===== config.mk =====
export PLATFORM = asap7
export DESIGN_NAME = usbt_pkt_drain_flat
export DESIGN_NICKNAME = d
export VERILOG_FILES = /design/src/rtl/usbt_pkt_drain_if.sv /design/src/rtl/usbt_pkt_drain.sv /design/src/flat_wrapper.sv
export SDC_FILE = /design/constraint.sdc
export NUM_CORES = 1
export LEC_CHECK = 0
export CORE_MARGIN = 1
export CORE_UTILIZATION = 45
export CORNER = WC
export DETAILED_ROUTE_END_ITERATION = 6
export DONT_BUFFER_PORTS = 1
export SYNTH_ARGS = -nofsm -noshare
export SYNTH_HDL_FRONTEND = slang
export SYNTH_SLANG_ARGS = --single-unit

===== constraint.sdc =====
# times in ps, capacitances in fF
create_clock -name clk -period 1285 [get_ports clk]
set_input_delay 257 -clock clk [delete_from_list [all_inputs] [get_ports clk]]
set_output_delay 257 -clock clk [all_outputs]
set_load 2 [all_outputs]

===== src/rtl/usbt_pkt_drain_if.sv =====
// FIFO read side and packet output side of the packet drain, bundled as one interface.
// slave: the drain itself (pops the FIFO, drives packet beats); master: the FIFO/sink environment.
interface usbt_pkt_drain_if #(
  parameter int DATA_WIDTH     = 32,
  parameter int COD_ENDP_WIDTH = 6
);
  logic                      fifo_read_ready;
  logic                      fifo_read_command;
  logic                      fifo_eop;
  logic                      fifo_error;
  logic                      fifo_entry_type;
  logic [1:0]                fifo_d_width;
  logic [COD_ENDP_WIDTH-1:0] fifo_endp_entry;
  logic [DATA_WIDTH-1:0]     fifo_data;

  logic                      pkt_valid;
  logic                      pkt_ready;
  logic                      pkt_sop;
  logic                      pkt_eop;
  logic                      pkt_err;
  logic [1:0]                pkt_bytes;
  logic [DATA_WIDTH-1:0]     pkt_data;
  logic [COD_ENDP_WIDTH-1:0] pkt_endp;

  modport master (
    output fifo_read_ready, fifo_eop, fifo_error, fifo_entry_type,
    output fifo_d_width, fifo_endp_entry, fifo_data,
    input  fifo_read_command,
    input  pkt_valid, pkt_sop, pkt_eop, pkt_err, pkt_bytes, pkt_data, pkt_endp,
    output pkt_ready
  );

  modport slave (
    input  fifo_read_ready, fifo_eop, fifo_error, fifo_entry_type,
    input  fifo_d_width, fifo_endp_entry, fifo_data,
    output fifo_read_command,
    output pkt_valid, pkt_sop, pkt_eop, pkt_err, pkt_bytes, pkt_data, pkt_endp,
    input  pkt_ready
  );
endinterface


===== src/rtl/usbt_pkt_drain.sv =====
// Drains packets from a show-ahead FIFO into a header beat plus one beat per word (latency 1);
// holds its output register under pkt_ready=0. Optional stats counters: define USBT_PKT_DRAIN_STATS_EN.
module usbt_pkt_drain #(
  parameter int DATA_WIDTH     = 32,
  parameter int COD_ENDP_WIDTH = 6,
  parameter int USB_LEN_WIDTH  = 12,
  parameter int CNT_WIDTH      = 16
) (
  input  logic                     clk,
  input  logic                     reset_n,
  input  logic                     drain_en,
  input  logic [USB_LEN_WIDTH-1:0] max_usb_pkt_len,
  usbt_pkt_drain_if.slave          bus,
  input  logic                     stats_clr,
  output logic [CNT_WIDTH-1:0]     pkt_cnt,
  output logic [CNT_WIDTH-1:0]     err_pkt_cnt,
  output logic                     busy
);

  localparam int BW = USB_LEN_WIDTH + 1;

  typedef enum logic [1:0] {
    S_IDLE,
    S_HDR,
    S_DATA,
    S_DROP
  } state_t;

  state_t r_state;
  state_t w_state_nxt;

  logic                      r_vld;
  logic                      r_sop;
  logic                      r_eop;
  logic                      r_err;
  logic [1:0]                r_bytes;
  logic [DATA_WIDTH-1:0]     r_data;
  logic [COD_ENDP_WIDTH-1:0] r_endp;
  logic [BW-1:0]             r_byte_cnt;

  logic                      w_out_free;
  logic                      w_pop;
  logic                      w_load;
  logic                      w_ld_sop;
  logic                      w_ld_eop;
  logic                      w_ld_err;
  logic [1:0]                w_ld_bytes;
  logic [DATA_WIDTH-1:0]     w_ld_data;
  logic [COD_ENDP_WIDTH-1:0] w_ld_endp;
  logic [DATA_WIDTH-1:0]     w_hdr_word;
  logic [2:0]                w_word_bytes;
  logic [BW:0]               w_cnt_sum;
  logic [BW-1:0]             w_cnt_sat;
  logic [BW-1:0]             w_byte_cnt_nxt;
  logic                      w_over;
  logic                      w_acc_eop;

  assign w_out_free = !r_vld || bus.pkt_ready;
  assign busy       = (r_state != S_IDLE);
  assign w_acc_eop  = r_vld && bus.pkt_ready && r_eop;

  // Byte accounting for the current head word; eop words carry a partial count, 0 encodes 4.
  always_comb begin
    w_word_bytes = 3'd4;
    if (bus.fifo_eop && (bus.fifo_d_width != 2'd0)) begin
      w_word_bytes = {1'b0, bus.fifo_d_width};
    end
    w_cnt_sum = {1'b0, r_byte_cnt} + {{(BW-2){1'b0}}, w_word_bytes};
    w_cnt_sat = w_cnt_sum[BW] ? {BW{1'b1}} : w_cnt_sum[BW-1:0];
    w_over    = (max_usb_pkt_len != '0) && !bus.fifo_eop &&
                (w_cnt_sat > {1'b0, max_usb_pkt_len});
  end

  always_comb begin
    w_hdr_word                             = '0;
    w_hdr_word[COD_ENDP_WIDTH-1:0]         = bus.fifo_endp_entry;
    w_hdr_word[COD_ENDP_WIDTH+1]           = bus.fifo_entry_type;
  end

  always_ff @(posedge clk) begin
    if (!reset_n) begin
      r_state    <= S_IDLE;
      r_byte_cnt <= '0;
    end else begin
      r_state    <= w_state_nxt;
      r_byte_cnt <= w_byte_cnt_nxt;
    end
  end

  always_comb begin
    w_state_nxt    = r_state;
    w_byte_cnt_nxt = r_byte_cnt;
    w_pop          = 1'b0;
    w_load         = 1'b0;
    w_ld_sop       = 1'b0;
    w_ld_eop       = 1'b0;
    w_ld_err       = 1'b0;
    w_ld_bytes     = 2'd0;
    w_ld_data      = '0;
    w_ld_endp      = '0;
    unique case (r_state)
      S_IDLE: begin
        w_byte_cnt_nxt = '0;
        if (drain_en && bus.fifo_read_ready) begin
          w_state_nxt = S_HDR;
        end
      end
      S_HDR: begin
        // Header is built from the head entry, which stays in the FIFO as the first data word.
        if (bus.fifo_read_ready && w_out_free) begin
          w_load      = 1'b1;
          w_ld_sop    = 1'b1;
          w_ld_data   = w_hdr_word;
          w_ld_endp   = bus.fifo_endp_entry;
          w_state_nxt = S_DATA;
        end
      end
      S_DATA: begin
        if (bus.fifo_read_ready && w_out_free) begin
          w_pop          = 1'b1;
          w_load         = 1'b1;
          w_ld_data      = bus.fifo_data;
          w_ld_endp      = bus.fifo_endp_entry;
          w_byte_cnt_nxt = w_cnt_sat;
          if (bus.fifo_eop) begin
            w_ld_eop    = 1'b1;
            w_ld_err    = bus.fifo_error;
            w_ld_bytes  = bus.fifo_d_width;
            w_state_nxt = S_IDLE;
          end else if (w_over) begin
            w_ld_eop    = 1'b1;
            w_ld_err    = 1'b1;
            w_state_nxt = S_DROP;
          end
        end
      end
      S_DROP: begin
        if (bus.fifo_read_ready) begin
          w_pop = 1'b1;
          if (bus.fifo_eop) begin
            w_state_nxt = S_IDLE;
          end
        end
      end
      default: w_state_nxt = S_IDLE;
    endcase
  end

  assign bus.fifo_read_command = w_pop && reset_n;

  always_ff @(posedge clk) begin
    if (!reset_n) begin
      r_vld   <= 1'b0;
      r_sop   <= 1'b0;
      r_eop   <= 1'b0;
      r_err   <= 1'b0;
      r_bytes <= 2'd0;
      r_data  <= '0;
      r_endp  <= '0;
    end else if (w_load) begin
      r_vld   <= 1'b1;
      r_sop   <= w_ld_sop;
      r_eop   <= w_ld_eop;
      r_err   <= w_ld_err;
      r_bytes <= w_ld_bytes;
      r_data  <= w_ld_data;
      r_endp  <= w_ld_endp;
    end else if (bus.pkt_ready) begin
      r_vld   <= 1'b0;
    end
  end

  assign bus.pkt_valid = r_vld;
  assign bus.pkt_sop   = r_sop;
  assign bus.pkt_eop   = r_eop;
  assign bus.pkt_err   = r_err;
  assign bus.pkt_bytes = r_bytes;
  assign bus.pkt_data  = r_data;
  assign bus.pkt_endp  = r_endp;

`ifdef USBT_PKT_DRAIN_STATS_EN
  logic [CNT_WIDTH-1:0] r_pkt_cnt;
  logic [CNT_WIDTH-1:0] r_err_pkt_cnt;

  // Clear wins over a same-cycle increment.
  always_ff @(posedge clk) begin
    if (!reset_n || stats_clr) begin
      r_pkt_cnt     <= '0;
      r_err_pkt_cnt <= '0;
    end else if (w_acc_eop) begin
      if (r_pkt_cnt != {CNT_WIDTH{1'b1}}) begin
        r_pkt_cnt <= r_pkt_cnt + 1'b1;
      end
      if (r_err && (r_err_pkt_cnt != {CNT_WIDTH{1'b1}})) begin
        r_err_pkt_cnt <= r_err_pkt_cnt + 1'b1;
      end
    end
  end

  assign pkt_cnt     = r_pkt_cnt;
  assign err_pkt_cnt = r_err_pkt_cnt;
`else
  logic w_unused_stats;
  assign w_unused_stats = stats_clr ^ w_acc_eop;
  assign pkt_cnt        = '0;
  assign err_pkt_cnt    = '0;
`endif

endmodule


===== src/flat_wrapper.sv =====
// flat-port wrapper written by rule: the top's interface ports become plain ports
module usbt_pkt_drain_flat 
#(
  parameter int DATA_WIDTH     = 32,
  parameter int COD_ENDP_WIDTH = 6,
  parameter int USB_LEN_WIDTH  = 12,
  parameter int CNT_WIDTH      = 16
)
  (clk, reset_n, drain_en, max_usb_pkt_len, stats_clr, pkt_cnt, err_pkt_cnt, busy, bus_fifo_read_ready, bus_fifo_eop, bus_fifo_error, bus_fifo_entry_type, bus_fifo_d_width, bus_fifo_endp_entry, bus_fifo_data, bus_fifo_read_command, bus_pkt_valid, bus_pkt_sop, bus_pkt_eop, bus_pkt_err, bus_pkt_bytes, bus_pkt_data, bus_pkt_endp, bus_pkt_ready);
  usbt_pkt_drain_if #(.DATA_WIDTH(DATA_WIDTH), .COD_ENDP_WIDTH(COD_ENDP_WIDTH)) bus_i ();
  input  logic clk;
  input  logic reset_n;
  input  logic drain_en;
  input  logic [USB_LEN_WIDTH-1:0] max_usb_pkt_len;
  input  logic stats_clr;
  output logic [CNT_WIDTH-1:0] pkt_cnt;
  output logic [CNT_WIDTH-1:0] err_pkt_cnt;
  output logic busy;
  input wire logic [$bits(bus_i.fifo_read_ready)-1:0] bus_fifo_read_ready;
  input wire logic [$bits(bus_i.fifo_eop)-1:0] bus_fifo_eop;
  input wire logic [$bits(bus_i.fifo_error)-1:0] bus_fifo_error;
  input wire logic [$bits(bus_i.fifo_entry_type)-1:0] bus_fifo_entry_type;
  input wire logic [$bits(bus_i.fifo_d_width)-1:0] bus_fifo_d_width;
  input wire logic [$bits(bus_i.fifo_endp_entry)-1:0] bus_fifo_endp_entry;
  input wire logic [$bits(bus_i.fifo_data)-1:0] bus_fifo_data;
  output wire logic [$bits(bus_i.fifo_read_command)-1:0] bus_fifo_read_command;
  output wire logic [$bits(bus_i.pkt_valid)-1:0] bus_pkt_valid;
  output wire logic [$bits(bus_i.pkt_sop)-1:0] bus_pkt_sop;
  output wire logic [$bits(bus_i.pkt_eop)-1:0] bus_pkt_eop;
  output wire logic [$bits(bus_i.pkt_err)-1:0] bus_pkt_err;
  output wire logic [$bits(bus_i.pkt_bytes)-1:0] bus_pkt_bytes;
  output wire logic [$bits(bus_i.pkt_data)-1:0] bus_pkt_data;
  output wire logic [$bits(bus_i.pkt_endp)-1:0] bus_pkt_endp;
  input wire logic [$bits(bus_i.pkt_ready)-1:0] bus_pkt_ready;
  assign bus_i.fifo_read_ready = bus_fifo_read_ready;
  assign bus_i.fifo_eop = bus_fifo_eop;
  assign bus_i.fifo_error = bus_fifo_error;
  assign bus_i.fifo_entry_type = bus_fifo_entry_type;
  assign bus_i.fifo_d_width = bus_fifo_d_width;
  assign bus_i.fifo_endp_entry = bus_fifo_endp_entry;
  assign bus_i.fifo_data = bus_fifo_data;
  assign bus_fifo_read_command = bus_i.fifo_read_command;
  assign bus_pkt_valid = bus_i.pkt_valid;
  assign bus_pkt_sop = bus_i.pkt_sop;
  assign bus_pkt_eop = bus_i.pkt_eop;
  assign bus_pkt_err = bus_i.pkt_err;
  assign bus_pkt_bytes = bus_i.pkt_bytes;
  assign bus_pkt_data = bus_i.pkt_data;
  assign bus_pkt_endp = bus_i.pkt_endp;
  assign bus_i.pkt_ready = bus_pkt_ready;
  usbt_pkt_drain #(.DATA_WIDTH(DATA_WIDTH), .COD_ENDP_WIDTH(COD_ENDP_WIDTH), .USB_LEN_WIDTH(USB_LEN_WIDTH), .CNT_WIDTH(CNT_WIDTH)) u_core (.clk(clk), .reset_n(reset_n), .drain_en(drain_en), .max_usb_pkt_len(max_usb_pkt_len), .bus(bus_i), .stats_clr(stats_clr), .pkt_cnt(pkt_cnt), .err_pkt_cnt(err_pkt_cnt), .busy(busy));
endmodule

# Word level (Yosys, flattened, before mapping)
# Index checks and enable logic that the tools add are counted.
# word_totals
inputBits	61
output_inout_bits	78
regBits	59
wordCells	72
# op_classes
addsub	1
n_eq_ne	9
n_reduce_logical	18
order_cmp	1
n_mux	34
# op_table
cell	n
32-bit case mux with 2 select lines	1
32-bit two-way mux	1
13-bit two-way mux	2
13-bit case mux with 2 select lines	1
2-bit two-way mux	10
13-bit by 3-bit adder with 14-bit output	1
13-bit by 12-bit greater-than comparator with 1-bit output	1
1-bit two-way mux	13
6-bit two-way mux	2
12-bit nonzero test	1
8-bit two-way mux	1
2-bit case mux with 4 select lines	1
2-bit nonzero test	4
1-bit logical AND	6
2-bit by 1-bit inequality test with 1-bit output, second input constant	3
6-bit AND reduction	1
2-bit == test, second input constant	2
2-bit inequality test, second input constant	2
3-bit two-way mux	1
3-bit by 2-bit inequality test with 1-bit output, second input constant	1
2-bit by 1-bit == test with 1-bit output, second input constant	1
1-bit logical NOT	2
2-bit logical NOT	1
1-bit case mux with 2 select lines	1
3 further kinds	3

# Longest topological paths before layout
# Gate-level depths: netlist (run 1).
# depth
word_depth	11
mapped_depth	13
mapped_depth_nobuf	12

# Worst setup path after synthesis (run 1)
# Ideal clock, no wire load.
# synth_path
path_type	input to register
start	input port bus_fifo_eop
end	register u_core.r_eop, in the netlist u_core.bus.pkt_eop
setup_time_ps	26.8
arrival_ps	798.4
n_path_buf	1
required_ps	1258.2
stages	13
path_slack_ps	459.7
path_cell_list	NAND2x1 > OR2x2 > FAx1 > XOR2x2 > XNOR2x2 > OA21x2 > OA211x2 > OA222x2 > OR4x1 > NAND3x1 > AND4x1 > OA211x2 > BUFx6f
# synth_between
elab_chain_cells	10
elab_cells_between_ends	12
classes_between	add/sub (1); order compare (1); mux (6); reduce/logical (4)
# synth_rtl
element	line_no	text
from (decl)	flat_wrapper.sv:20	input wire logic [$bits(bus_i.fifo_eop)-1:0] bus_fifo_eop;
1-bit logical AND	usbt_pkt_drain.sv:65	if (bus.fifo_eop && (bus.fifo_d_width != 2'd0)) begin
3-bit two-way mux	usbt_pkt_drain.sv:65	
13-bit by 3-bit adder with 14-bit output	usbt_pkt_drain.sv:68	w_cnt_sum = {1'b0, r_byte_cnt} + {{(BW-2){1'b0}}, w_word_bytes};
13-bit two-way mux	usbt_pkt_drain.sv:69	w_cnt_sat = w_cnt_sum[BW] ? {BW{1'b1}} : w_cnt_sum[BW-1:0];
13-bit by 12-bit greater-than comparator with 1-bit output	usbt_pkt_drain.sv:71	(w_cnt_sat > {1'b0, max_usb_pkt_len});
1-bit logical AND	usbt_pkt_drain.sv:70	w_over = (max_usb_pkt_len != '0) && !bus.fifo_eop &&
1-bit two-way mux	usbt_pkt_drain.sv:130	end else if (w_over) begin
1-bit two-way mux *	usbt_pkt_drain.sv:125	if (bus.fifo_eop) begin
1-bit two-way mux *	usbt_pkt_drain.sv:119	if (bus.fifo_read_ready && w_out_free) begin
1-bit two-way mux *	usbt_pkt_drain.sv:101	unique case (r_state)
to (signal assigned)	usbt_pkt_drain.sv:163	r_eop <= w_ld_eop;
to (decl)	usbt_pkt_drain.sv:34	logic r_eop;
# Every way passes the cells marked *; elsewhere a longest branch is shown, timed or not.
# A chain may end at the register's enable or synchronous reset.

# Final worst setup path (run 1)
# layout_path
start	input port bus_fifo_d_width[1]
end	register u_core.r_eop, in the netlist u_core.bus.pkt_eop
# layout_between
elab_chain_cells	11
# layout_rtl
element	line_no	text
from (decl)	flat_wrapper.sv:23	input wire logic [$bits(bus_i.fifo_d_width)-1:0] bus_fifo_d_width;
2-bit nonzero test	usbt_pkt_drain.sv:65	
1-bit logical AND	usbt_pkt_drain.sv:65	
3-bit two-way mux *	usbt_pkt_drain.sv:65	
13-bit by 3-bit adder with 14-bit output *	usbt_pkt_drain.sv:68	
13-bit two-way mux *	usbt_pkt_drain.sv:69	
13-bit by 12-bit greater-than comparator with 1-bit output *	usbt_pkt_drain.sv:71	
1-bit logical AND *	usbt_pkt_drain.sv:70	
1-bit two-way mux *	usbt_pkt_drain.sv:130	
1-bit two-way mux *	usbt_pkt_drain.sv:125	
1-bit two-way mux *	usbt_pkt_drain.sv:119	
1-bit two-way mux *	usbt_pkt_drain.sv:101	
# Marked as above.

==> impl_metrics.toml, run 1 <==
[power]
clkPwrFrac = 0.384
p_total_uw = 92.9
swShare = 0.245
p_comb_frac = 0.129
switchingPower_uw = 22.7
ir_worst_vdd_v = 0.000902
internal_power_uw = 69.6
p_per_area_nw_per_um2 = 1730
seq_power_share = 0.487
leakagePower_uw = 0.652

[critical_path]
critPathLaunchType = "input pin"
cp_max_fo = 6
reg2reg_from = "u_core.r_byte_cnt[1]"
end_kind = "register"
cp_data_arrival_time_ps = 820
critPathRequiredTime_ps = 1364
worst_r2r_path_depth = 10
crit_start = "bus_fifo_d_width[1]"
path_class = "in2reg"

[min_path]
hold_class = "reg2reg"
hold-path-cell-count = 2
worstHoldStart = "u_core.r_byte_cnt[8]"

[synthesis]
synth_top_area_share = 0.330
synthFlopType = "DFFHQNx1"
ys.warnings.count = 1
synth_area_um2 = 52.1
yosysSeqAreaShare = 0.330
avgSynthCellArea_um2 = 0.120
ys_types = 37
netlist_top_cells_area = "DFFHQNx1 33%, AND2x2 11%, AO22x1 8.8%"
synth-async-reset-ratio = 0
ys_seq_elements = 59
synth_cells = 435
yosysTopAreaCell = "DFFHQNx1"

[clocking]
cts.path.max_buffers = 2
clock-sinks = 59
numCtsBuffers = 9
clkTransAtPathRegs_ps = 29
htree_levels = 3
cts_tree = "done"
cts.root.buffer_cell = "BUFx4"
cts_resized = 0
cts.hold.buffers_added = 0
clock_latency_ps = 88
cts_setup_buffers = 0

[sta]
slew_viol_final = 0
rsz0062_at_grt = "false"
fmax_mhz = 1350
finalCritPeriodShare = 0.577
relSlewSlack = 0.333
final.min_clock_period_ps = 741
setup_viol = 0
hold_viol = 0
setup_tns_ps = 0
max_slew.worst_pin.slew_ps = 214
skew_ps = 5.70

[detailed_routing]
initialDrtViolationCount = 103
routed_via_density = 6.98
vias = 3537
postRouteAntennaNets = 0
wirelength_um = 1030
wire_per_inst_um = 2.03
drtPass1Iterations = 3
drcViolationCount = 0

[placement]
placed_area_um2 = 51.7
dp_hpwl_um = 758
portBuffers = 0
routabilityCongestion = 0.541

[finish]
insertedDiodeCount = 0
finalNetCount = 486
multi_input_area_um2 = 28.1
final_util = 0.476
nFillCells = 589
regArea_um2 = 17.2
layout_commonest_cell = "AND2x2"
syn_to_final_growth_pct = 2.91
fin_area_um2 = 53.6
final_cell_mix = "66 x AND2x2, 60 x INVx1, 59 x DFFHQNx1"
drive_gt1_frac = 0.298

[die]
die_h_um = 12.8
start_util = 0.463
die_area_um2 = 163
core_um2 = 113
rows = 39
die_w_um = 12.8
io_pins = 139

[global_route]
grt_max_degree = 60
grt_use_total = 0.0748
grt_pass1_vias = 3333
grt_overflow = 0
grt_pass1_wl_um = 1590

[status]
status = "complete, no violations"

[run]
cap_violations = 0
-- state kept, by name, summed over array words and instances, names as in the netlist --
name / count
u_core.bus.pkt_data: 32
u_core.r_byte_cnt: 13
u_core.bus.pkt_endp: 6
u_core.bus.pkt_bytes: 2
u_core.r_state: 2
u_core.bus.pkt_eop: 1
u_core.bus.pkt_err: 1
u_core.bus.pkt_sop: 1
u_core.bus.pkt_valid: 1
-- routing by layer --
metal / track usage / routed length, µm / up-vias / part of all wire
M7: 0 / 0 / - / 0
M5: 0.0424 / 98 / 0 / 0.095
M3: 0.132 / 429 / 253 / 0.42
M4: 0.0386 / 120 / 89 / 0.12
M1: - / - / 1385 / -
M6: 0 / 0 / 0 / 0
M2: 0.159 / 379 / 1810 / 0.37
-- power by group through the flow --
stage / Combinational, µW / Clock (µW) / Sequential [µW]
floorplan: 13.8 / 0 / 46.6
global placement: 11.9 / 0 / 46.9
detailed placement: 12.0 / 0 / 46.9
CTS: 12.0 / 36.4 / 45.3
global route: 12.7 / 37.8 / 45.3
finish: 12.0 / 35.7 / 45.3
-- cell families after synthesis --
family	synth area share
flops	0.330
fa+ha+maj	0.0165
other cells	0.000839
xor+xnor	0.0308
simple gates	0.227
compound gates	0.264
buf+inv	0.130
-- cell usage after synthesis (2+ instances only) --
cell type / n
INVx1: 60
OA31x2: 2
AO22x1: 35
AO32x1: 3
NOR2x1: 12
AO221x1: 2
AND3x1: 10
AND4x1: 3
AOI21x1: 4
OA211x2: 4
XOR2x2: 3
OA21x2: 11
AND2x2: 66
AO31x2: 3
NAND2x1: 12
OR4x1: 10
OAI22x1: 10
BUFx2: 52
OAI21x1: 3
DFFHQNx1: 59
BUFx6f: 2
OR5x1: 3
OR3x1: 7
XNOR2x2: 7
MAJx2: 5
OR2x2: 6
AO21x1: 31
-- area by class of cell --
cell class | count | area share
sequential | 59 | 0.321
tie | 32 | 0.0261
timing repair buffer | 2 | 0.00272
multi-input combinational | 260 | 0.523
tap | 78 | 0.0424
clock buffer | 14 | 0.0329
inverter | 60 | 0.0489
clock inverter | 2 | 0.00272
-- worst paths after layout --
kind | end | slack [ps]
max reg2reg | u_core.bus.pkt_eop | 576
min | u_core.r_byte_cnt[8] | 113
max | u_core.bus.pkt_eop | 544
min reg2reg | u_core.r_byte_cnt[8] | 113
-- per-stage QoR --
stage,setup WS (ps),hold WS [ps],std cells
global route,537,114,507
floorplan,460,107,466
global placement,455,112,491
detailed placement,455,111,491
CTS,547,112,507
finish,544,113,507
-- critical path: stages --
cell     delay [ps]
AND2x2           28
AO21x1           57
AO31x2           47
OR4x1            88
OAI21x1          45
XNOR2x2          63
OR4x1            67
OR5x1            74
AND4x1           40
OA211x2          51
Note: power is estimated with default switching activity, not from simulation.
==> inputs of run 2 (changes only) <==
==> constraint.sdc (replaced) <==
# times in ps, capacitances in fF
create_clock -name clk -period 657 [get_ports clk]
set_input_delay 131.4 -clock clk [delete_from_list [all_inputs] [get_ports clk]]
set_output_delay 131.4 -clock clk [all_outputs]
set_load 2 [all_outputs]
==> run 2 against run 1 <==
Combinational power rose by 99%; non-clock buffer count increased by 24; die area did not move.
==> impl_metrics.toml, run 2 (same netlist as run 1, synthesis figures left out) <==
[detailed_routing]
routed_via_density = 6.84
drcViolationCount = 0
initialDrtViolationCount = 84
wl_m2_um = 400
wirelength_um = 1070
postRouteAntennaNets = 0
drtPass1Iterations = 4
top_layer_used = "M5"
wire_per_inst_um = 2.01
wl_m3_um = 451
vias = 3630
route.m4.wl_um = 130

[global_route]
grt_overflow = 0
grt_max_degree = 60
grt_pass1_vias = 3388
grt_pass1_wl_um = 1630
grt_use_total = 0.0774

[critical_path]
critPathRequiredTime_ps = 726
end_kind = "register"
cp_max_fo = 8
crit_buf_inv = 1
critPathLaunchType = "register"
cp_top_family = "simple AND/OR/NAND/NOR gates"
path_class = "reg2reg"
path_cells = "OR4x1, INVx1, OA31x2, AND4x1, AO21x1, XNOR2x2, OR4x1, NAND3x1, AND4x1, OA211x2"
max_stage_delay_ps = 92
cp_data_arrival_time_ps = 698
critPathSlowestCell = "OR4x1"

[clocking]
numCtsBuffers = 9
clock_latency_ps = 87
cts.root.buffer_cell = "BUFx4"
cts.path.max_buffers = 2
clock-sinks = 59
cts_resized = 0
cts_setup_buffers = 0
cts.hold.buffers_added = 0
cts_tree = "done"
htree_levels = 3
clkTransAtPathRegs_ps = 31

[die]
io_pins = 139
rows = 39
die_area_um2 = 163
die_h_um = 12.8
core_um2 = 113
start_util = 0.463
die_w_um = 12.8

[sta]
holdWs_ps = 47.3
skew_ps = 5.49
setup_tns_ps = 0
relSlewSlack = 0.328
setup_viol = 0
slew_viol_final = 0
finalCritPeriodShare = 0.958
hold_viol = 0
final.min_clock_period_ps = 629
max_slew.worst_pin.slew_ps = 215
rsz0062_at_grt = "false"
fmax_mhz = 1590

[finish]
final_cell_mix = "65 x AND2x2, 60 x INVx1, 59 x DFFHQNx1"
regArea_um2 = 17.2
fin_area_um2 = 55.6
largest_reg_flops = 32
layout_commonest_cell = "AND2x2"
drive_gt1_frac = 0.340
finalNetCount = 510
insertedDiodeCount = 0
nFillCells = 608
multi_input_area_um2 = 28.2
syn_to_final_growth_pct = 6.74
final_util = 0.494

[placement]
routabilityCongestion = 0.579
portBuffers = 0
placed_area_um2 = 53.6
dp_hpwl_um = 792

[status]
status = "complete, no violations"

[min_path]
hold_class = "in2reg"

[power]
ir_worst_vdd_v = 0.00198
p_total_uw = 185
p_per_area_nw_per_um2 = 3330
leakagePower_uw = 0.692

[run]
cap_violations = 0
[run 2: final timing paths]
path | slack (ps) | cells past startpoint | endpoint | startpoint
setup reg to reg | 28 | 10 | u_core.bus.pkt_eop | u_core.r_byte_cnt[5]
hold reg to reg | 126 | 2 | u_core.bus.pkt_valid | u_core.bus.pkt_valid
setup / recovery | 28 | 10 | u_core.bus.pkt_eop | u_core.r_byte_cnt[5]
hold / removal | 47 | 1 | u_core.r_byte_cnt[6] | reset_n
[run 2: layout make-up]
type / instances / area share
multi-input cells: 260 / 0.507
flip-flops and latches: 59 / 0.309
inverters: 60 / 0.0472
well taps: 78 / 0.0409
repair buffers: 26 / 0.0343
clock buffers: 14 / 0.0336
tie cells: 32 / 0.0252
clock inverters: 2 / 0.00262
[run 2: stage by stage]
step           setup slack [ps]  std cells
4_1_cts                    26.3        531
2_1_floorplan             -10.4        466
3_5_place_dp              -2.19        515
6_report                   27.7        531
3_3_place_gp               1.39        515
5_1_grt                    8.32        531
[run 2: worst reg2reg max path: cells and delay by family (launching register included)]
| kind | cells | stage delay (ps) |
|---|---|---|
| AO/OA/AOI/OAI | 3 | 145 |
| XOR/XNOR | 1 | 57 |
| buffers and inverters | 1 | 31 |
| flip-flops | 1 | 86 |
| AND/OR/NAND/NOR | 5 | 293 |
[run 2: routing by layer]
metal  GRT usage  vias to the layer above
M3         0.138                      250
M2         0.167                     1866
M5        0.0361                        0
M7             0                        -
M1             -                     1433
M4        0.0435                       81
M6             0                        0
[run 2: report_power, final]
part | switching, µW | total (µW) | internal (µW)
clock | 30.5 | 73.1 | 42.5
combinational | 13.3 | 23.9 | 10.1
sequential | 1.12 | 88.4 | 87.1
total | 44.9 | 185 | 140
